This run uses the ASAP7 PDK with modified .lib files. The gates' delay, capacitance and power values were changed, so the results differ from those of the original ASAP7. The other PDK files (.lef, .gds, wire RC) are unchanged.

**src/rtl/arbitro_memoria_compartilhada_pkg.sv**
```systemverilog
// Shared encodings for the shared-memory arbiter: FSM states, grant owner, counter width.
package arbitro_memoria_compartilhada_pkg;

  typedef enum logic [1:0] {
    OCIOSO   = 2'd0,
    ACESSO   = 2'd1,
    RESPOSTA = 2'd2
  } estado_t;

  typedef enum logic {
    DONO_IF = 1'b0,
    DONO_D  = 1'b1
  } dono_t;

  // Wide enough for both MEM_LAT-1 and MAX_CONSEC (each at most 15).
  localparam int CNT_W = 4;

endpackage

```
**src/rtl/arbitro_memoria_compartilhada_contador_fome.sv**
```systemverilog
// Saturating starvation counter: how many data grants were given while fetch was waiting.
module contador_fome
  import arbitro_memoria_compartilhada_pkg::*;
#(
  parameter int MAX_CONSEC = 4
) (
  input  logic clock_i,
  input  logic reset_ni,
  input  logic limpa_i,
  input  logic inc_i,
  output logic saturado_o
);

  logic [CNT_W-1:0] fome_q, fome_d;

  assign saturado_o = (fome_q == CNT_W'(MAX_CONSEC));

  always_comb begin
    fome_d = fome_q;
    if (limpa_i) begin
      fome_d = '0;
    end else if (inc_i && !saturado_o) begin
      fome_d = fome_q + CNT_W'(1);
    end
  end

  always_ff @(posedge clock_i or negedge reset_ni) begin
    if (!reset_ni) begin
      fome_q <= '0;
    end else begin
      fome_q <= fome_d;
    end
  end

endmodule

```
**src/rtl/arbitro_memoria_compartilhada.sv**
```systemverilog
// Arbitrates the single-port shared memory between instruction fetch and the MEM-stage data port.
// Data has priority; the starvation counter forces a fetch grant after MAX_CONSEC data grants.
module arbitro_memoria_compartilhada
  import arbitro_memoria_compartilhada_pkg::*;
#(
  parameter int AW         = 32,
  parameter int DW         = 32,
  parameter int MEM_LAT    = 1,
  parameter int MAX_CONSEC = 4
) (
  input  logic          clock,
  input  logic          reset_n,
  input  logic          if_req,
  input  logic [AW-1:0] if_addr,
  output logic          if_ack,
  output logic [DW-1:0] if_rdata,
  output logic          if_stall,
  input  logic          d_req,
  input  logic          d_we,
  input  logic [AW-1:0] d_addr,
  input  logic [DW-1:0] d_wdata,
  output logic          d_ack,
  output logic [DW-1:0] d_rdata,
  output logic          d_stall,
  output logic [AW-1:0] mem_addr,
  output logic [DW-1:0] mem_wdata,
  output logic          mem_ler,
  output logic          mem_esc,
  input  logic [DW-1:0] mem_rdata
);

  estado_t          estado_q, estado_d;
  dono_t            dono_q, dono_d;
  logic             we_q, we_d;
  logic [AW-1:0]    addr_q, addr_d;
  logic [DW-1:0]    wdata_q, wdata_d;
  logic [CNT_W-1:0] cnt_q, cnt_d;
  logic             ler_q, ler_d, esc_q, esc_d;
  logic             if_ack_q, if_ack_d, d_ack_q, d_ack_d;
  logic [DW-1:0]    if_rdata_q, if_rdata_d, d_rdata_q, d_rdata_d;

  logic fome_saturada;
  logic ganha_d, ganha_if;
  logic fome_inc, fome_limpa;

  // Data wins unless fetch has already waited through MAX_CONSEC data grants.
  assign ganha_d    = d_req && !(if_req && fome_saturada);
  assign ganha_if   = !ganha_d && if_req;
  assign fome_inc   = (estado_q == OCIOSO) && ganha_d && if_req;
  assign fome_limpa = (estado_q == OCIOSO) && (ganha_if || !if_req);

  contador_fome #(
    .MAX_CONSEC(MAX_CONSEC)
  ) u_contador_fome (
    .clock_i   (clock),
    .reset_ni  (reset_n),
    .limpa_i   (fome_limpa),
    .inc_i     (fome_inc),
    .saturado_o(fome_saturada)
  );

  always_comb begin
    estado_d   = estado_q;
    dono_d     = dono_q;
    we_d       = we_q;
    addr_d     = addr_q;
    wdata_d    = wdata_q;
    cnt_d      = cnt_q;
    ler_d      = ler_q;
    esc_d      = esc_q;
    if_ack_d   = 1'b0;
    d_ack_d    = 1'b0;
    if_rdata_d = if_rdata_q;
    d_rdata_d  = d_rdata_q;

    unique case (estado_q)
      OCIOSO: begin
        ler_d = 1'b0;
        esc_d = 1'b0;
        if (ganha_d) begin
          dono_d   = DONO_D;
          we_d     = d_we;
          addr_d   = d_addr;
          wdata_d  = d_wdata;
          cnt_d    = CNT_W'(MEM_LAT - 1);
          ler_d    = !d_we;
          esc_d    = d_we;
          estado_d = ACESSO;
        end else if (ganha_if) begin
          dono_d   = DONO_IF;
          we_d     = 1'b0;
          addr_d   = if_addr;
          cnt_d    = CNT_W'(MEM_LAT - 1);
          ler_d    = 1'b1;
          estado_d = ACESSO;
        end
      end
      ACESSO: begin
        if (cnt_q == '0) begin
          // Last access cycle: memory data is valid now, ack goes out next cycle.
          if (!we_q) begin
            if (dono_q == DONO_D) d_rdata_d  = mem_rdata;
            else                  if_rdata_d = mem_rdata;
          end
          ler_d    = 1'b0;
          esc_d    = 1'b0;
          d_ack_d  = (dono_q == DONO_D);
          if_ack_d = (dono_q == DONO_IF);
          estado_d = RESPOSTA;
        end else begin
          cnt_d = cnt_q - CNT_W'(1);
        end
      end
      RESPOSTA: begin
        estado_d = OCIOSO;
      end
      default: begin
        estado_d = OCIOSO;
        ler_d    = 1'b0;
        esc_d    = 1'b0;
      end
    endcase
  end

  always_ff @(posedge clock or negedge reset_n) begin
    if (!reset_n) begin
      estado_q   <= OCIOSO;
      dono_q     <= DONO_IF;
      we_q       <= 1'b0;
      addr_q     <= '0;
      wdata_q    <= '0;
      cnt_q      <= '0;
      ler_q      <= 1'b0;
      esc_q      <= 1'b0;
      if_ack_q   <= 1'b0;
      d_ack_q    <= 1'b0;
      if_rdata_q <= '0;
      d_rdata_q  <= '0;
    end else begin
      estado_q   <= estado_d;
      dono_q     <= dono_d;
      we_q       <= we_d;
      addr_q     <= addr_d;
      wdata_q    <= wdata_d;
      cnt_q      <= cnt_d;
      ler_q      <= ler_d;
      esc_q      <= esc_d;
      if_ack_q   <= if_ack_d;
      d_ack_q    <= d_ack_d;
      if_rdata_q <= if_rdata_d;
      d_rdata_q  <= d_rdata_d;
    end
  end

  assign mem_addr  = addr_q;
  assign mem_wdata = wdata_q;
  assign mem_ler   = ler_q;
  assign mem_esc   = esc_q;
  assign if_ack    = if_ack_q;
  assign d_ack     = d_ack_q;
  assign if_rdata  = if_rdata_q;
  assign d_rdata   = d_rdata_q;
  assign if_stall  = if_req & ~if_ack_q;
  assign d_stall   = d_req & ~d_ack_q;

endmodule

```
**config.mk**
```make
export PLATFORM = asap7
export DESIGN_NAME = arbitro_memoria_compartilhada
export DESIGN_NICKNAME = d
export VERILOG_FILES = /design/src/rtl/arbitro_memoria_compartilhada_pkg.sv /design/src/rtl/arbitro_memoria_compartilhada_contador_fome.sv /design/src/rtl/arbitro_memoria_compartilhada.sv
export SDC_FILE = /design/constraint.sdc
export NUM_CORES = 1
export LEC_CHECK = 0
export BUFFER_PORTS_ARGS = -buffer_cell BUFx4_ASAP7_75t_R
export CORE_UTILIZATION = 55
export CORNER = TC
export DETAILED_ROUTE_END_ITERATION = 10
export GPL_TIMING_DRIVEN = 0
export HOLD_SLACK_MARGIN = 8.0
export PLACE_DENSITY = 0.95
export REMOVE_ABC_BUFFERS = 1
export SLEW_MARGIN = 20
export SYNTH_ARGS = -nofsm -noshare
export SYNTH_HDL_FRONTEND = slang
export SYNTH_SLANG_ARGS = --single-unit
export TC_NLDM_LIB_FILES = /design/modified/asap7sc7p5t_AO_RVT_TT_nldm_211120.lib /design/modified/asap7sc7p5t_INVBUF_RVT_TT_nldm_220122.lib /design/modified/asap7sc7p5t_OA_RVT_TT_nldm_211120.lib /design/modified/asap7sc7p5t_SIMPLE_RVT_TT_nldm_211120.lib /design/modified/asap7sc7p5t_SEQ_RVT_TT_nldm_220123.lib
```
**constraint.sdc**
```tcl
# times in ps, capacitances in fF
create_clock -name clock -period 630 [get_ports clock]
set_input_delay 0 -clock clock [delete_from_list [all_inputs] [get_ports clock]]
set_output_delay 0 -clock clock [all_outputs]
set_load 0.5 [all_outputs]
```
**asap7_excerpts/config.mk**
```make
# From asap7/config.mk (excerpt)
# A value set with ?= is a default, which the design's own settings replace.
export DONT_USE_CELLS          = *x1p*_ASAP7* *xp*_ASAP7*
export DONT_USE_CELLS          += SDF* ICG*
export IO_PLACER_H             ?= M4
export IO_PLACER_V             ?= M5
export MIN_ROUTING_LAYER       ?= M2
export MIN_CLK_ROUTING_LAYER   ?= M4
export MAX_ROUTING_LAYER       ?= M7
```
**asap7_excerpts/tech.lef**
```lef
# From asap7/lef/asap7_tech_1x_201209.lef (excerpt)
LAYER M1
  TYPE ROUTING ;
  DIRECTION VERTICAL ;
  PITCH 0.036 ;
  WIDTH 0.018 ;
END M1
LAYER M2
  TYPE ROUTING ;
  DIRECTION HORIZONTAL ;
  WIDTH 0.018 ;
  PITCH 0.045 0.036 ;
END M2
LAYER M3
  TYPE ROUTING ;
  DIRECTION VERTICAL ;
  PITCH 0.036 ;
  WIDTH 0.018 ;
END M3
LAYER M4
  TYPE ROUTING ;
  DIRECTION HORIZONTAL ;
  PITCH 0.048 ;
  WIDTH 0.024 ;
END M4
LAYER M5
  TYPE ROUTING ;
  DIRECTION VERTICAL ;
  PITCH 0.048 ;
  WIDTH 0.024 ;
END M5
LAYER M6
  TYPE ROUTING ;
  DIRECTION HORIZONTAL ;
  PITCH 0.064 ;
  WIDTH 0.032 ;
END M6
LAYER M7
  TYPE ROUTING ;
  DIRECTION VERTICAL ;
  PITCH 0.064 ;
  WIDTH 0.032 ;
  TYPE ROUTING ;
  DIRECTION VERTICAL ;
END M7
# From asap7/lef/asap7sc7p5t_28_R_1x_220121a.lef (excerpt)
SITE asap7sc7p5t
  CLASS CORE ;
  SIZE 0.054 BY 0.270 ;
END asap7sc7p5t
```
**asap7_excerpts/setRC.tcl**
```tcl
# From asap7/setRC.tcl (excerpt)
# kohm/um and fF/um, for estimates until the routed wires are extracted.
set_layer_rc -layer M2 -resistance 4.62311E-02 -capacitance 1.84542E-01
set_layer_rc -layer M3 -resistance 3.63251E-02 -capacitance 1.53955E-01
set_layer_rc -layer M4 -resistance 2.03083E-02 -capacitance 1.89434E-01
set_layer_rc -layer M5 -resistance 1.93005E-02 -capacitance 1.71593E-01
set_layer_rc -layer M6 -resistance 1.18619E-02 -capacitance 1.76146E-01
set_layer_rc -layer M7 -resistance 1.25311E-02 -capacitance 1.47030E-01
set_wire_rc -signal -resistance 3.23151E-02 -capacitance 1.73323E-01
set_wire_rc -clock -resistance 5.13971E-02 -capacitance 1.44549E-01
```
**asap7_excerpts/modified/cells.lib**
```liberty
/* modified .lib (not the original values) */
/* Excerpt of the modified library that the flow read. Cells: for some kinds of gate, the type with
   the most instances after synthesis (run 1). Some cells of the worst setup path after synthesis
   (run 1) are included. Some of that path's arcs have their delay table, with only the index points
   near the path's slews and loads. The other tables are samples, cut to their first index points.
   Units and nominal conditions, the same in each file, are given once. Everything else is left out.
   */
/* /design/modified/asap7sc7p5t_AO_RVT_TT_nldm_211120.lib (modified) */
library (asap7sc7p5t_AO_RVT_TT_nldm_211120) {
  delay_model : table_lookup;
  capacitive_load_unit (1,ff);
  leakage_power_unit : "1pW";
  time_unit : "1ps";
  voltage_unit : "1V";
  nom_voltage : 0.7;
  lu_table_template (delay_template_7x7_x1) {
    variable_1 : input_net_transition;
    variable_2 : total_output_net_capacitance;
  }
  power_lut_template (power_template_7x7_x1) {
    variable_1 : input_transition_time;
    variable_2 : total_output_net_capacitance;
  }
  cell (AO21x1_ASAP7_75t_R) {
    area : 0.08748;
    leakage_power () {
      value : 126.186;
    }
    pin (Y) {
      direction : output;
      function : "(A1 * A2) + (B)";
      internal_power () {
        related_pin : "B";
        when : "(!A1 * !A2)";
        rise_power (power_template_7x7_x1) {
          index_1 ("5, 10, 20");
          index_2 ("0.72, 1.44");
          values ( \
            "0.0950077, 0.0988184", \
            "0.0910973, 0.0946928", \
            "0.0872658, 0.0902961" \
          );
        }
      }
    }
    pin (A1) {
      direction : input;
      capacitance : 0.589387;
      rise_capacitance : 0.589387;
      fall_capacitance : 0.580328;
    }
    pin (A2) {
      direction : input;
      capacitance : 0.604221;
      rise_capacitance : 0.604221;
      fall_capacitance : 0.603787;
    }
    pin (B) {
      direction : input;
      capacitance : 0.604981;
      rise_capacitance : 0.598381;
      fall_capacitance : 0.604981;
    }
  }
  cell (AO21x2_ASAP7_75t_R) {
    area : 0.10206;
    pin (Y) {
      direction : output;
      function : "(A1 * A2) + (B)";
      timing () {
        related_pin : "A2";
        timing_sense : positive_unate;
        timing_type : combinational;
        cell_rise (delay_template_7x7_x1) {
          index_1 ("20, 40, 80");
          index_2 ("1.44, 2.88");
          values ( \
            "21.3923, 24.5869", \
            "25.9974, 29.1879", \
            "32.0557, 35.3035" \
          );
        }
      }
    }
    pin (A1) {
      direction : input;
      capacitance : 0.589719;
      rise_capacitance : 0.589719;
      fall_capacitance : 0.581692;
    }
    pin (A2) {
      direction : input;
      capacitance : 0.606108;
      rise_capacitance : 0.606108;
      fall_capacitance : 0.605682;
    }
    pin (B) {
      direction : input;
      capacitance : 0.606793;
      rise_capacitance : 0.599118;
      fall_capacitance : 0.606793;
    }
  }
}
/* /design/modified/asap7sc7p5t_INVBUF_RVT_TT_nldm_220122.lib (modified) */
library (asap7sc7p5t_INVBUF_RVT_TT_nldm_211120) {
  lu_table_template (delay_template_7x7_x1) {
    variable_1 : input_net_transition;
    variable_2 : total_output_net_capacitance;
  }
  power_lut_template (power_template_7x7_x1) {
    variable_1 : input_transition_time;
    variable_2 : total_output_net_capacitance;
  }
  cell (BUFx3_ASAP7_75t_R) {
    area : 0.08748;
    leakage_power () {
      value : 354.02;
    }
    pin (Y) {
      direction : output;
      function : "A";
      timing () {
        related_pin : "A";
        timing_sense : positive_unate;
        timing_type : combinational;
        cell_rise (delay_template_7x7_x1) {
          index_1 ("10, 20, 40");
          index_2 ("2.88, 5.76, 11.52");
          values ( \
            "21.0633, 25.6195, 34.1351", \
            "24.5922, 29.1179, 37.5421", \
            "30.3145, 34.9159, 43.4462" \
          );
        }
      }
    }
    pin (A) {
      direction : input;
      capacitance : 0.459601;
      rise_capacitance : 0.459601;
      fall_capacitance : 0.459583;
    }
  }
  cell (INVx1_ASAP7_75t_R) {
    area : 0.04374;
    leakage_power () {
      value : 40.927;
    }
    pin (Y) {
      direction : output;
      function : "!A";
      timing () {
        related_pin : "A";
        timing_sense : negative_unate;
        timing_type : combinational;
        cell_rise (delay_template_7x7_x1) {
          index_1 ("5, 10");
          index_2 ("0.72, 1.44");
          values ( \
            "7.94322, 11.3174", \
            "10.0043, 13.3583" \
          );
        }
      }
      internal_power () {
        related_pin : "A";
        rise_power (power_template_7x7_x1) {
          index_1 ("5, 10");
          index_2 ("0.72, 1.44");
          values ( \
            "0.0936135, 0.0960629", \
            "0.0895025, 0.0918133" \
          );
        }
      }
    }
    pin (A) {
      direction : input;
      capacitance : 0.595131;
      rise_capacitance : 0.595131;
      fall_capacitance : 0.594861;
    }
  }
}
/* /design/modified/asap7sc7p5t_OA_RVT_TT_nldm_211120.lib (modified) */
library (asap7sc7p5t_OA_RVT_TT_nldm_211120) {
  lu_table_template (delay_template_7x7_x1) {
    variable_1 : input_net_transition;
    variable_2 : total_output_net_capacitance;
  }
  cell (OA22x2_ASAP7_75t_R) {
    area : 0.1458;
    leakage_power () {
      value : 148.85;
    }
    pin (Y) {
      direction : output;
      function : "(A1 * B1) + (A1 * B2) + (A2 * B1) + (A2 * B2)";
      timing () {
        related_pin : "A1";
        timing_sense : positive_unate;
        timing_type : combinational;
        cell_rise (delay_template_7x7_x1) {
          index_1 ("5, 10, 20");
          index_2 ("1.44, 2.88, 5.76");
          values ( \
            "27.1526, 31.7133, 39.5645", \
            "28.9965, 33.5425, 41.399", \
            "33.1558, 37.69, 45.532" \
          );
        }
      }
    }
    pin (A1) {
      direction : input;
      capacitance : 0.481567;
      rise_capacitance : 0.475708;
      fall_capacitance : 0.481567;
    }
    pin (A2) {
      direction : input;
      capacitance : 0.515559;
      rise_capacitance : 0.515559;
      fall_capacitance : 0.515044;
    }
    pin (B1) {
      direction : input;
      capacitance : 0.440134;
      rise_capacitance : 0.440063;
      fall_capacitance : 0.440134;
    }
    pin (B2) {
      direction : input;
      capacitance : 0.4881;
      rise_capacitance : 0.4881;
      fall_capacitance : 0.482118;
    }
  }
}
/* /design/modified/asap7sc7p5t_SIMPLE_RVT_TT_nldm_211120.lib (modified) */
library (asap7sc7p5t_SIMPLE_RVT_TT_nldm_211120) {
  lu_table_template (delay_template_7x7_x1) {
    variable_1 : input_net_transition;
    variable_2 : total_output_net_capacitance;
  }
  cell (AND2x2_ASAP7_75t_R) {
    area : 0.08748;
    leakage_power () {
      value : 242.653;
    }
    pin (Y) {
      direction : output;
      function : "(A * B)";
    }
    pin (A) {
      direction : input;
      capacitance : 0.420494;
      rise_capacitance : 0.420494;
      fall_capacitance : 0.40899;
    }
    pin (B) {
      direction : input;
      capacitance : 0.4579;
      rise_capacitance : 0.457642;
      fall_capacitance : 0.4579;
    }
  }
  cell (AND4x1_ASAP7_75t_R) {
    area : 0.10206;
    pin (Y) {
      direction : output;
      function : "(A * B * C * D)";
      timing () {
        related_pin : "A";
        timing_sense : positive_unate;
        timing_type : combinational;
        cell_rise (delay_template_7x7_x1) {
          index_1 ("40, 80");
          index_2 ("0.72, 1.44, 2.88");
          values ( \
            "34.2851, 38.3553, 45.129", \
            "41.2637, 45.3549, 52.2808" \
          );
        }
      }
    }
    pin (A) {
      direction : input;
      capacitance : 0.517319;
      rise_capacitance : 0.516313;
      fall_capacitance : 0.517319;
    }
    pin (B) {
      direction : input;
      capacitance : 0.480693;
      rise_capacitance : 0.480693;
      fall_capacitance : 0.470817;
    }
    pin (C) {
      direction : input;
      capacitance : 0.477894;
      rise_capacitance : 0.477894;
      fall_capacitance : 0.466398;
    }
    pin (D) {
      direction : input;
      capacitance : 0.493968;
      rise_capacitance : 0.493968;
      fall_capacitance : 0.482678;
    }
  }
  cell (NAND2x1_ASAP7_75t_R) {
    area : 0.08748;
    leakage_power () {
      value : 139.59;
    }
    pin (Y) {
      direction : output;
      function : "(!A) + (!B)";
      timing () {
        related_pin : "A";
        timing_sense : negative_unate;
        timing_type : combinational;
        cell_rise (delay_template_7x7_x1) {
          index_1 ("5, 10, 20");
          index_2 ("0.72, 1.44, 2.88");
          values ( \
            "9.44316, 12.1406, 17.4017", \
            "11.0042, 13.7901, 19.0337", \
            "14.3331, 17.0666, 22.3752" \
          );
        }
      }
    }
    pin (A) {
      direction : input;
      capacitance : 0.960478;
      rise_capacitance : 0.960478;
      fall_capacitance : 0.925352;
    }
    pin (B) {
      direction : input;
      capacitance : 0.960621;
      rise_capacitance : 0.959178;
      fall_capacitance : 0.960621;
    }
  }
  cell (NOR2x1_ASAP7_75t_R) {
    area : 0.08748;
    leakage_power () {
      value : 112.426;
    }
    pin (Y) {
      direction : output;
      function : "(!A * !B)";
      timing () {
        related_pin : "A";
        timing_sense : negative_unate;
        timing_type : combinational;
        cell_rise (delay_template_7x7_x1) {
          index_1 ("5, 10");
          index_2 ("0.72, 1.44, 2.88");
          values ( \
            "12.3449, 16.0767, 23.4285", \
            "14.3448, 18.1061, 25.4961" \
          );
        }
      }
    }
    pin (A) {
      direction : input;
      capacitance : 0.690938;
      rise_capacitance : 0.664983;
      fall_capacitance : 0.690938;
    }
    pin (B) {
      direction : input;
      capacitance : 0.701854;
      rise_capacitance : 0.701854;
      fall_capacitance : 0.70015;
    }
  }
  cell (OR3x1_ASAP7_75t_R) {
    area : 0.08748;
    leakage_power () {
      value : 158.058;
    }
    pin (Y) {
      direction : output;
      function : "(A) + (B) + (C)";
      timing () {
        related_pin : "A";
        timing_sense : positive_unate;
        timing_type : combinational;
        cell_rise (delay_template_7x7_x1) {
          index_1 ("5, 10");
          index_2 ("0.72, 1.44, 2.88");
          values ( \
            "11.9742, 14.7285, 19.9626", \
            "13.4824, 16.2314, 21.4738" \
          );
        }
      }
    }
    pin (A) {
      direction : input;
      capacitance : 0.449547;
      rise_capacitance : 0.449547;
      fall_capacitance : 0.447953;
    }
    pin (B) {
      direction : input;
      capacitance : 0.420327;
      rise_capacitance : 0.411725;
      fall_capacitance : 0.420327;
    }
    pin (C) {
      direction : input;
      capacitance : 0.420544;
      rise_capacitance : 0.411139;
      fall_capacitance : 0.420544;
    }
  }
  cell (TIEHIx1_ASAP7_75t_R) {
    area : 0.04374;
    leakage_power () {
      value : 0.745308;
    }
    pin (H) {
      direction : output;
      function : "1";
    }
  }
  cell (XNOR2x2_ASAP7_75t_R) {
    area : 0.16038;
    leakage_power () {
      value : 326.421;
    }
    pin (Y) {
      direction : output;
      function : "(A * B) + (!A * !B)";
      timing () {
        related_pin : "A";
        timing_sense : positive_unate;
        timing_type : combinational;
        when : "B";
        cell_rise (delay_template_7x7_x1) {
          index_1 ("5, 10, 20");
          index_2 ("1.44, 2.88");
          values ( \
            "23.9082, 27.943", \
            "25.1688, 29.2031", \
            "27.6232, 31.6442" \
          );
        }
      }
    }
    pin (A) {
      direction : input;
      capacitance : 1.00183;
      rise_capacitance : 0.997445;
      fall_capacitance : 1.00183;
    }
    pin (B) {
      direction : input;
      capacitance : 0.968558;
      rise_capacitance : 0.968558;
      fall_capacitance : 0.860843;
    }
  }
}
/* /design/modified/asap7sc7p5t_SEQ_RVT_TT_nldm_220123.lib (modified) */
library (asap7sc7p5t_SEQ_RVT_TT_nldm_220123) {
  lu_table_template (delay_template_7x7) {
    variable_1 : input_net_transition;
    variable_2 : total_output_net_capacitance;
  }
  power_lut_template (passive_power_template_7x1) {
    variable_1 : input_transition_time;
  }
  cell (DFFASRHQNx1_ASAP7_75t_R) {
    area : 0.37908;
    leakage_power () {
      value : 395.32;
    }
    pin (QN) {
      direction : output;
      function : "IQN";
      timing () {
        related_pin : "CLK";
        timing_sense : non_unate;
        timing_type : rising_edge;
        cell_rise (delay_template_7x7) {
          index_1 ("5, 10");
          index_2 ("2.88, 5.76");
          values ( \
            "69.5517, 84.6463", \
            "71.4015, 86.4971" \
          );
        }
      }
    }
    pin (CLK) {
      direction : input;
      capacitance : 0.407351;
      rise_capacitance : 0.407351;
      fall_capacitance : 0.405764;
      internal_power () {
        when : "(!D * !RESETN * !SETN * !QN)";
        rise_power (passive_power_template_7x1) {
          index_1 ("5, 10");
          values ( \
            "0.299056, 0.295801" \
          );
        }
      }
    }
    pin (D) {
      direction : input;
      capacitance : 0.494278;
      rise_capacitance : 0.494278;
      fall_capacitance : 0.491704;
    }
    pin (RESETN) {
      direction : input;
      capacitance : 0.651015;
      rise_capacitance : 0.651015;
      fall_capacitance : 0.648845;
    }
    pin (SETN) {
      direction : input;
      capacitance : 0.949916;
      rise_capacitance : 0.947971;
      fall_capacitance : 0.949916;
    }
    ff (IQN,IQNN) {
      clear : "!SETN";
      clocked_on : "CLK";
      next_state : "!D";
      preset : "!RESETN";
    }
  }
}
```
The following results are with the modified .lib, not the original.
# Use of the excerpt's cells after synthesis (run 1)

Cells by type:

| library cell                  | count | area (µm²) |
|---|---|---|
| INVx1                         | 145   | 6.342 |
| DFFASRHQNx1                   | 144   | 54.588 |
| AO21x1                        | 76    | 6.648 |
| NOR2x1                        | 64    | 5.599 |
| AO21x2                        | 56    | 5.715 |
| AND2x2                        | 38    | 3.324 |
| OA22x2                        | 32    | 4.666 |
| BUFx3                         | 15    | 1.312 |
| NAND2x1                       | 6     | 0.525 |
| OR3x1                         | 3     | 0.262 |
| AND4x1                        | 2     | 0.204 |
| XNOR2x2                       | 1     | 0.160 |
| TIEHIx1                       | 1     | 0.044 |
| types not in the excerpt (18) | 92    | 10.673 |
| all cells                     | 675   | 100.063 |

# Worst setup path after synthesis (run 1), arc by arc

Ideal clock, no wire load.

Path type: register to register
Launch clock arrival: 0.0 ps

Arc by arc:

| library cell | pins    | edge in and out | slew at the input (ps) | fanout | load capacitance (fF) | arc delay (ps) | output arrival (ps) |
|---|---|---|---|---|---|---|---|
| DFFASRHQNx1  | CLK->QN | rise->rise      | 0.0                    | 5      | 3.46                  | 70.7           | 70.7 |
| AND4x1       | A->Y    | rise->rise      | 47.2                   | 4      | 1.77                  | 41.2           | 111.9 |
| AND5x1       | E->Y    | rise->rise      | 23.6                   | 1      | 0.88                  | 42.4           | 154.3 |
| BUFx6f       | A->Y    | rise->rise      | 17.7                   | 10     | 9.57                  | 26.1           | 180.4 |
| BUFx3        | A->Y    | rise->rise      | 19.8                   | 10     | 6.06                  | 29.5           | 209.9 |
| AO21x2       | A2->Y   | rise->rise      | 23.7                   | 1      | 0.49                  | 20.1           | 230.1 |

Data arrival time: 230.1 ps
Required time: 610.2 ps
Slack: 380.1 ps

The following results are with the modified .lib, not the original.
==> results of run 1 <==
## cell families after synthesis
| group | after synthesis |
|---|---|
| compound gates | 183 |
| xor+xnor | 2 |
| buf+inv | 191 |
| flops | 144 |
| other cells | 1 |
| simple gates | 154 |
## through the flow
stage               area (um^2)  hold slack [ps]  setup WS, ps  std cells  utilization (%)
CTS                       156.8           -46.15         255.0       1423            88.16
floorplan                 101.0           -22.64         213.9        772                -
detailed placement        134.5            31.79         280.3       1152            75.60
global placement          131.0            31.30         152.3       1136            73.66
## timing repair
item,CTS
endpoints found under the setup margin,0
hold endpoints to repair,277
hold buffers,239
==> flow_metrics.py, run 1 <==
metrics = {
    "status": {
        "status": "did not finish",
        "flow.stopped_at": "global routing",
        "firstError": "[ERROR DPL-0033] detailed placement checks failed during check placement.",
    },
    "logic_synthesis": {
        "synth_cell_types": 31,
        "syn_area_per_cell_um2": 0.1482,
        "synth_comb_area_leader": "compound AO/OA/AOI/OAI gates",
        "netlist_top_cells_area": "DFFASRHQNx1 55%, AO21x1 6.6%, INVx1 6.3%",
        "synth-compound-area-share_pct": 19.66,
        "yosys.area_share.simple_pct": 13.80,
        "synth_top_cell_by_area": "DFFASRHQNx1",
        "async_flop_share_pct": 100.0,
        "yosysWarnings": 1,
        "synth_top_cell_area_share_pct": 54.55,
        "syn_area_um2": 100.1,
        "synth-xor-area-share_pct": 0.3206,
        "synth_most_common_cell": "INVx1",
        "yosys_most_used_dff": "DFFASRHQNx1",
        "yosysSeqAreaShare_pct": 54.55,
        "yosys.area_share.adder_pct": 0,
        "synth.top_cells.by_count": "145 x INVx1, 144 x DFFASRHQNx1, 76 x AO21x1",
        "ys_ff_latch": 144,
        "netlist_instances": 675,
    },
    "clock_network": {
        "clock_tree.htree_level_count": 4,
        "post_cts_resized": 0,
        "cts_setup_buffers": 0,
        "clkSinkCount": 144,
        "clk_path_buf_depth": 2,
        "cts_buffers": 17,
        "root_buffer": "BUFx4",
    },
    "place": {
        "place_congestion": 0.5718,
        "dpl.hpwl_mm": 1.818,
        "numPortBuffers": 266,
    },
    "die": {
        "initial_core_util_pct": 56.25,
        "ios": 267,
        "die_h_um": 15.49,
        "die_w_um": 15.49,
        "fp-row-count": 49,
    },
    "grt": {
        "grt_max_degree": 145,
    },
}
==> run 2, diff against run 1 <==
--- a/config.mk
+++ b/config.mk
@@ -6,12 +6,11 @@
 export NUM_CORES = 1
 export LEC_CHECK = 0
 export BUFFER_PORTS_ARGS = -buffer_cell BUFx4_ASAP7_75t_R
-export CORE_UTILIZATION = 55
+export CORE_UTILIZATION = 40
 export CORNER = TC
 export DETAILED_ROUTE_END_ITERATION = 10
 export GPL_TIMING_DRIVEN = 0
-export HOLD_SLACK_MARGIN = 8.0
-export PLACE_DENSITY = 0.95
+export PLACE_DENSITY_LB_ADDON = 0.15
 export REMOVE_ABC_BUFFERS = 1
 export SLEW_MARGIN = 20
 export SYNTH_ARGS = -nofsm -noshare
The following results are with the modified .lib, not the original.
==> flow_metrics.py, run 2 <==
metrics = {
    "status": {
        "status": "finished clean",
    },
    "logic_synthesis": {
        "synth_top_cell_by_area": "DFFASRHQNx1",
        "syn_area_um2": 100.1,
        "synth_top_cell_area_share_pct": 54.55,
        "synth.top_cells.by_count": "145 x INVx1, 144 x DFFASRHQNx1, 76 x AO21x1",
        "yosysSeqAreaShare_pct": 54.55,
        "synth_cell_types": 31,
        "yosysWarnings": 1,
        "ys_ff_latch": 144,
        "yosys_most_used_dff": "DFFASRHQNx1",
        "async_flop_share_pct": 100.0,
        "netlist_top_cells_area": "DFFASRHQNx1 55%, AO21x1 6.6%, INVx1 6.3%",
        "synth_most_common_cell": "INVx1",
        "netlist_instances": 675,
        "syn_area_per_cell_um2": 0.1482,
    },
    "worst_setup_path": {
        "cp.depth": 9,
        "cp.required_ps": 704,
        "r2r_cells": 9,
        "end_kind": "flop",
        "setup.worst_path.start_class": "flop",
        "cp_slowest_cell": "DFFASRHQNx1",
        "path_cells": "INVx1, AND5x1, BUFx6f, BUFx6f, BUFx6f, BUFx6f, NOR2x1, AO21x2, BUFx2",
        "cp_top_family": "buffers and inverters",
        "crit_arrival_ps": 475,
        "cpPeakStageDelay_ps": 85,
        "cp_common_cell": "BUFx6f",
        "critPathKind": "flop to flop",
        "critPathBufInv": 6,
        "cp_max_fo": 13,
    },
    "die": {
        "die_h_um": 17.82,
        "coreArea_um2": 246.9,
        "die_w_um": 17.82,
        "die_area_um2": 317.4,
        "ios": 267,
        "fp-row-count": 58,
        "initial_core_util_pct": 40.52,
    },
    "final_layout": {
        "final_common_cell": "BUFx2",
        "fillers": 1249,
        "finalNonFillerCells": 1576,
        "mostFrequentLayoutCells": "371 x BUFx2, 268 x BUFx4, 145 x INVx1",
        "final_nets": 1581,
        "seq_area_um2": 54.59,
        "drive_above_1_share_pct": 56.85,
        "multi_input_area_um2": 33.80,
        "antennaDiodeCount": 0,
        "syn_to_final_growth_pct": 67.26,
    },
    "routing": {
        "routed_wl_mm": 2.631,
        "drt_iter0_drc": 198,
        "vias": 9045,
        "drc": 0,
        "avgViaCountPerCell": 5.739,
        "detail-route-antenna-nets": 0,
        "firstDrtPassIters": 4,
        "wire_per_inst_um": 1.669,
    },
    "power_and_ir_drop": {
        "p_per_area_nw_per_um2": 8552,
        "p_leak_nw": 199.2,
        "peakVddDrop_v": 0.003401,
    },
    "clock_network": {
        "root_buffer": "BUFx4",
        "clkSinkCount": 144,
        "post_cts_resized": 0,
        "clk_latency_ps": 81,
        "clk_pin_slew_worst_paths_ps": 16,
        "clk_path_buf_depth": 2,
        "clock_tree.htree_level_count": 4,
        "cts_tree": "done",
        "cts_buffers": 17,
    },
    "place": {
        "numPortBuffers": 266,
        "place_congestion": 0.5365,
        "dp_cells": 1172,
        "dpl.hpwl_mm": 1.721,
        "post-place-ws_ps": 251.4,
    },
    "min_path": {
        "min-delay-path-class": "input port to flop",
        "holdPathStages": 4,
    },
    "sta": {
        "setup_viol_count_final": 0,
        "finalClockSkew_ps": 5.508,
        "fin_crit_sh_pct": 63.73,
        "slew_headroom_pct": 48.39,
        "setup_ws_ps": 228.5,
        "grt_setup_unrepaired": "false",
        "fin_crit_ps": 401.5,
        "worst_slew_pin_slew_ps": 165.2,
        "slew_viol_final": 0,
        "tns_ps": 0,
        "hold_viol": 0,
        "clock.fmax_mhz": 2491,
    },
    "grt": {
        "grt_pass1_wl_mm": 4.013,
        "grt_usage_pct": 9.576,
        "grt_pass1_vias": 8227,
        "grt_overflow": 0,
        "grt_max_degree": 59,
    },
    "run": {
        "maxCapViolCount": 0,
    },
}
## run 2: worst paths after layout
| check | from | slack, ps | to |
|---|---|---|---|
| setup reg to reg | estado_q[0] | 229 | d_rdata[14] |
| hold reg to reg | mem_ler | 65 | mem_ler |
| setup / recovery | estado_q[0] | 229 | d_rdata[14] |
| max in group asynchronous | reset_n | 451 | mem_wdata[27] |
| min in group asynchronous | reset_n | 10 | if_rdata[16] |
| hold / removal | if_req | 3 | estado_q[0] |
## run 2: layer usage
metal	wire length (um)	track usage, %
M6	0	0
M3	1242	18.52
M4	333	5.718
M7	0	0
M2	964	20.68
M5	90	2.400
## run 2: stage by stage
stage	instance area [um^2]	power, mW	hold WS (ps)	utilization, %
floorplan	101.0	0.8888	-22.64	-
finish	167.4	1.431	2.595	67.78
CTS	157.6	1.396	-30.95	63.83
detailed placement	135.3	1.145	10.42	54.79
global placement	131.6	1.127	31.33	53.28
global route	167.4	1.488	0.01850	67.78
## run 2: cell type report
cell class	count	area share, %
clock inverters	12	0.6185
tie cells	144	3.763
repair buffers	657	34.86
flip-flops and latches	144	32.62
inverters	145	3.790
multi-input cells	339	20.19
well taps	116	2.021
clock buffers	19	2.134
## run 2: cell families (layout without fill, tap and decap cells)
| family | after synthesis | in the layout | share of synthesized area [%] |
|---|---|---|---|
| other | 1 | 144 | 0.04371 |
| buffers and inverters | 191 | 833 | 11.63 |
| xor gates and xnor gates | 2 | 2 | 0.3206 |
| AOI/OAI and AO/OA | 183 | 183 | 19.66 |
| and+or+nand+nor | 154 | 154 | 13.80 |
| DFF | 144 | 144 | 54.55 |
## run 2: repair_timing
action / in CTS / in global routing
hold buffers: 243 / 128
endpoints found under the hold margin: 218 / 40
setup buffers: 0 / 0
## run 2: worst reg2reg max path, stage delays in order, from the launching register on
cell and delay [ps]:
DFFASRHQNx1 85, INVx1 40, AND5x1 83, BUFx6f 44
BUFx6f 28, BUFx6f 30, BUFx6f 26, NOR2x1 18
AO21x2 23, BUFx2 19
## run 2: report_power, final
part	switching, mW	leakage [nW]	total [mW]	internal (mW)
clock	0.101	10.1	0.197	0.0960
sequential	0.0621	33.6	0.552	0.490
combinational	0.265	156	0.682	0.417
Power figures use the tool's default switching activity.
==> run 3, diff against run 2 <==
==> constraint.sdc (replaced) <==
# times in ps, capacitances in fF
create_clock -name clock -period 340 [get_ports clock]
set_input_delay 0 -clock clock [delete_from_list [all_inputs] [get_ports clock]]
set_output_delay 0 -clock clock [all_outputs]
set_load 0.5 [all_outputs]
The following results are with the modified .lib, not the original.
==> flow_metrics.py, run 3 (synthesis gave the netlist of run 2 again) <==
metrics = {
    "routing": {
        "vias": 9205,
        "wire_per_inst_um": 1.708,
        "drt_iter0_drc": 176,
        "routed_wl_mm": 2.714,
        "detail-route-antenna-nets": 0,
        "drc": 0,
        "avgViaCountPerCell": 5.793,
        "firstDrtPassIters": 2,
    },
    "worst_setup_path": {
        "end_kind": "flop",
        "setup.worst_path.start_class": "flop",
        "critPathKind": "flop to flop",
        "cp_max_fo": 17,
        "r2r_cells": 8,
        "cp.required_ps": 402,
        "crit_arrival_ps": 386,
    },
    "sta": {
        "slew_viol_final": 0,
        "slew_headroom_pct": 48.41,
        "setup_ws_ps": 15.33,
        "worst_slew_pin_slew_ps": 165.1,
        "hold_viol": 0,
        "setup_viol_count_final": 0,
        "fin_crit_sh_pct": 95.49,
        "clock.fmax_mhz": 3080,
        "finalClockSkew_ps": 5.800,
        "grt_setup_unrepaired": "false",
        "fin_crit_ps": 324.7,
    },
    "final_layout": {
        "finalNonFillerCells": 1589,
        "fin_area_um2": 169.0,
        "drive_above_1_share_pct": 57.43,
        "syn_to_final_growth_pct": 68.88,
        "fillers": 1241,
        "antennaDiodeCount": 0,
        "final_common_cell": "BUFx2",
        "mostFrequentLayoutCells": "371 x BUFx2, 268 x BUFx4, 144 x INVx1, 144 x DFFASRHQNx1, 144 x TIEHIx1",
        "final_nets": 1594,
    },
    "grt": {
        "grt_usage_pct": 9.609,
        "grt_pass1_vias": 8249,
        "grt_max_degree": 59,
        "grt_overflow": 0,
        "grt_pass1_wl_mm": 4.024,
    },
    "die": {
        "coreArea_um2": 246.9,
        "die_w_um": 17.82,
        "fp-row-count": 58,
        "die_h_um": 17.82,
        "initial_core_util_pct": 40.52,
        "ios": 267,
        "die_area_um2": 317.4,
    },
    "place": {
        "dpl.hpwl_mm": 1.721,
        "numPortBuffers": 266,
        "dp_cells": 1172,
        "placed_cell_area_um2": 135.3,
        "post-place-ws_ps": -38.61,
        "place_congestion": 0.5365,
    },
    "clock_network": {
        "clk_path_buf_depth": 2,
        "clk_pin_slew_worst_paths_ps": 16,
        "clock_tree.htree_level_count": 4,
        "clk_latency_ps": 82,
        "cts_tree": "done",
        "clkSinkCount": 144,
        "cts_buffers": 17,
        "root_buffer": "BUFx4",
    },
    "power_and_ir_drop": {
        "p_per_area_nw_per_um2": 15640,
        "peakVddDrop_v": 0.006208,
        "p_leak_nw": 201.8,
        "total_power_mw": 2.643,
    },
    "min_path": {
        "min-delay-path-class": "input port to flop",
        "holdPathStages": 4,
    },
    "run": {
        "maxCapViolCount": 0,
    },
    "status": {
        "status": "finished clean",
    },
}
run 3: cell types whose count changed in the layout (fill, tap and decap cells not counted), sizes merged:
cell and delta:
BUF +13
run 3: routing by layer:
| layer | vias up | GRT usage (%) | wire [um] |
|---|---|---|---|
| M6 | 0 | 0 | 0 |
| M2 | 4916 | 20.83 | 1003 |
| M3 | 613 | 18.61 | 1296 |
| M1 | 3547 | - | - |
| M5 | 0 | 2.324 | 86 |
| M4 | 129 | 5.694 | 328 |
| M7 | - | 0 | 0 |
run 3: power breakdown:
group          internal [mW]  switching (mW)  total [mW]
combinational          0.763           0.499        1.26
clock                  0.178           0.187       0.365
sequential             0.908           0.108        1.02
run 3: what timing repair did:
action	CTS	global route
resized for setup	3	0
hold buffers	243	128
endpoints found under the setup margin	62	29
endpoints found under the hold margin	218	57
pin swaps	2	1
setup buffers	8	5
run 3: critical path, stage by stage, from the launching register on:
cell and delay, ps:
DFFASRHQNx1 77, BUFx6f 31, NAND2x1 24, AO21x1 42
BUFx6f 36, BUFx12f 27, AO21x1 15, OA22x2 26
BUFx2 19
run 3: per-stage QoR:
step	TNS (ps)	hold WS (ps)	utilization (%)
global placement	-10338	31.33	53.28
floorplan	-3877	-22.64	-
finish	0	1.737	68.43
CTS	0	-30.38	64.31
global route	0	0.01850	68.43
detailed placement	-518.6	10.42	54.79
run 3: worst paths after layout:
path	to	slack [ps]	from
setup / recovery	mem_addr[19]	15	estado_q[0]
hold / removal	estado_q[0]	2	if_req
setup reg to reg	mem_addr[19]	15	estado_q[0]
hold reg to reg	mem_ler	64	mem_ler
max in group asynchronous	mem_wdata[27]	161	reset_n
min in group asynchronous	if_rdata[16]	10	reset_n
run 3: layout make-up:
| type | count | area, um^2 | share of cell area [%] |
|---|---|---|---|
| Clock inverter | 12 | 1.035 | 0.6126 |
| Clock buffer | 19 | 3.572 | 2.114 |
| Tie cell | 144 | 6.299 | 3.727 |
| Timing Repair Buffer | 670 | 59.60 | 35.27 |
| Multi-Input combinational cell | 339 | 34.15 | 20.21 |
| Sequential cell | 144 | 54.59 | 32.30 |
| Inverter | 145 | 6.357 | 3.762 |
| Tap cell | 116 | 3.383 | 2.002 |
==> run 4, diff against run 3 <==
--- a/config.mk
+++ b/config.mk
@@ -9,7 +9,6 @@
 export CORE_UTILIZATION = 40
 export CORNER = TC
 export DETAILED_ROUTE_END_ITERATION = 10
-export GPL_TIMING_DRIVEN = 0
 export PLACE_DENSITY_LB_ADDON = 0.15
 export REMOVE_ABC_BUFFERS = 1
 export SLEW_MARGIN = 20
==> constraint.sdc (replaced) <==
# times in ps, capacitances in fF
create_clock -name clock -period 390 [get_ports clock]
set_input_delay 0 -clock clock [delete_from_list [all_inputs] [get_ports clock]]
set_output_delay 0 -clock clock [all_outputs]
set_load 0.5 [all_outputs]
The following results are with the modified .lib, not the original.
==> flow_metrics.py, run 4 (synthesis gave the netlist of run 2 again) <==
metrics = {
    "final_layout": {
        "final_nets": 1584,
        "final_common_cell": "BUFx2",
        "syn_to_final_growth_pct": 66.02,
        "mostFrequentLayoutCells": "380 x BUFx2, 268 x BUFx4, 145 x INVx1",
        "fin_util_pct": 67.28,
        "finalNonFillerCells": 1580,
        "drive_above_1_share_pct": 56.97,
        "antennaDiodeCount": 0,
    },
    "routing": {
        "m3_length_mm": 1.280,
        "routed_wl_mm": 2.689,
        "wl_m2_um": 985,
        "wire_per_inst_um": 1.702,
        "drc": 0,
        "avgViaCountPerCell": 5.710,
        "dr_wl_m4_um": 322,
        "detail-route-antenna-nets": 0,
        "firstDrtPassIters": 4,
        "vias": 9022,
        "drt_iter0_drc": 165,
    },
    "worst_setup_path": {
        "endpoint": "d_rdata[24]",
        "cpPeakStageDelay_ps": 83,
        "cp.required_ps": 464,
        "critPathKind": "flop to flop",
        "setup.worst_path.start_class": "flop",
        "cp_max_fo": 27,
        "cp-startpoint": "estado_q[0]",
        "end_kind": "flop",
        "r2r_slack_ps": 54,
        "cp_slowest_cell": "DFFASRHQNx1",
        "timing.rr.end": "d_rdata[24]",
        "r2r_cells": 6,
        "crit_arrival_ps": 410,
        "path_cells": "INVx1, AND5x1, BUFx6f, NOR2x1, AO21x2, BUFx2",
        "r2r-start": "estado_q[0]",
    },
    "power_and_ir_drop": {
        "p_per_area_nw_per_um2": 13870,
        "p_leak_nw": 192.3,
        "p_seq_share_pct": 38.9,
        "p_comb_share_pct": 46.6,
        "p_sw_share_pct": 30.33,
        "power.internal_mw": 1.605,
        "total_power_mw": 2.304,
        "p_switching_mw": 0.6986,
        "peakVddDrop_v": 0.005381,
        "p_clk_share_pct": 14.5,
    },
    "sta": {
        "clock.fmax_mhz": 2974,
        "fin_crit_ps": 336.3,
        "fin_crit_sh_pct": 86.23,
        "slew_viol_final": 0,
        "setup_viol_count_final": 0,
        "finalClockSkew_ps": 7.169,
        "hold_viol": 0,
        "slew_headroom_pct": 51.87,
        "tns_ps": 0,
        "worst_slew_pin_slew_ps": 154.0,
        "grt_setup_unrepaired": "false",
    },
    "place": {
        "place_congestion": 0.5457,
        "numPortBuffers": 266,
        "dp_cells": 1168,
        "dpl.hpwl_mm": 1.724,
    },
    "clock_network": {
        "clk_path_buf_depth": 2,
        "root_buffer": "BUFx4",
        "cts_setup_buffers": 0,
        "clk_pin_slew_worst_paths_ps": 20,
        "post_cts_resized": 0,
        "clkSinkCount": 144,
        "postCtsHoldBufs": 242,
        "cts_buffers": 17,
        "cts_tree": "done",
        "clock_tree.htree_level_count": 4,
        "clk_latency_ps": 83,
    },
    "min_path": {
        "min_from": "if_req",
        "min-delay-path-class": "input port to flop",
    },
    "grt": {
        "grt_pass1_vias": 8195,
        "grt_usage_pct": 9.674,
        "grt_overflow": 0,
        "grt_max_degree": 65,
        "grt_pass1_wl_mm": 4.027,
    },
    "die": {
        "ios": 267,
        "die_w_um": 17.82,
        "initial_core_util_pct": 40.52,
        "fp-row-count": 58,
        "die_area_um2": 317.4,
        "coreArea_um2": 246.9,
        "die_h_um": 17.82,
    },
    "status": {
        "status": "finished clean",
    },
    "run": {
        "maxCapViolCount": 0,
    },
}
## run 4: cell types whose count changed in the layout (fill, tap and decap cells not counted), sizes merged
cell	previous run	this run
BUF	689	680
CKINVDC	0	1
INV	157	156
## run 4: final cells by class
cell class                      count  area, um^2
Sequential cell                   144       54.59
Tie cell                          144       6.299
Fill cell                        1285       80.80
Timing Repair Buffer              660       56.60
Multi-Input combinational cell    339       33.80
Clock buffer                       20       3.762
Clock inverter                     12       1.356
Tap cell                          116       3.383
Inverter                          145       6.342
## run 4: worst max-delay path: cells and delay by family (launching register included)
kind / cells / cell delay [ps]
DFF: 1 / 83
buffers and inverters: 3 / 105
and+or+nand+nor: 2 / 105
AOI/OAI and AO/OA: 1 / 24
## run 4: per-stage QoR
step	area, um^2	worst slack (ps)	hold slack, ps
6_report	166.1	53.71	0.6149
5_1_grt	166.1	43.24	0.3193
4_1_cts	156.1	58.63	-31.18
3_5_place_dp	133.3	79.64	14.95
3_3_place_gp	133.3	84.75	15.57
2_1_floorplan	101.0	-26.06	-22.64
## run 4: worst min-delay path by stage
stage	end	slack [ps]	cells after the start
3_3_place_gp	if_rdata[7]	16	1
6_report	u_contador_fome.fome_q[1]	0.6	5
3_5_place_dp	if_rdata[7]	15	1
2_1_floorplan	cnt_q[0]	-23	0
4_1_cts	mem_addr[8]	-31	3
5_1_grt	d_rdata[30]	0.3	5
## run 4: power groups by stage
stage | combinational [mW] | clock (mW) | sequential [mW]
floorplan | 0.547 | 0 | 0.888
global placement | 0.914 | 0 | 0.904
detailed placement | 0.919 | 0 | 0.905
CTS | 1.01 | 0.339 | 0.895
global route | 1.13 | 0.353 | 0.906
finish | 1.07 | 0.334 | 0.896
## run 4: routing by layer
layer,up-vias,part of all wire [%],global-route usage [%]
M1,3528,-,-
M2,4750,37,21.52
M3,610,48,18.34
M4,134,12,5.095
M5,0,3.7,2.981
M6,0,0,0
M7,-,0,0
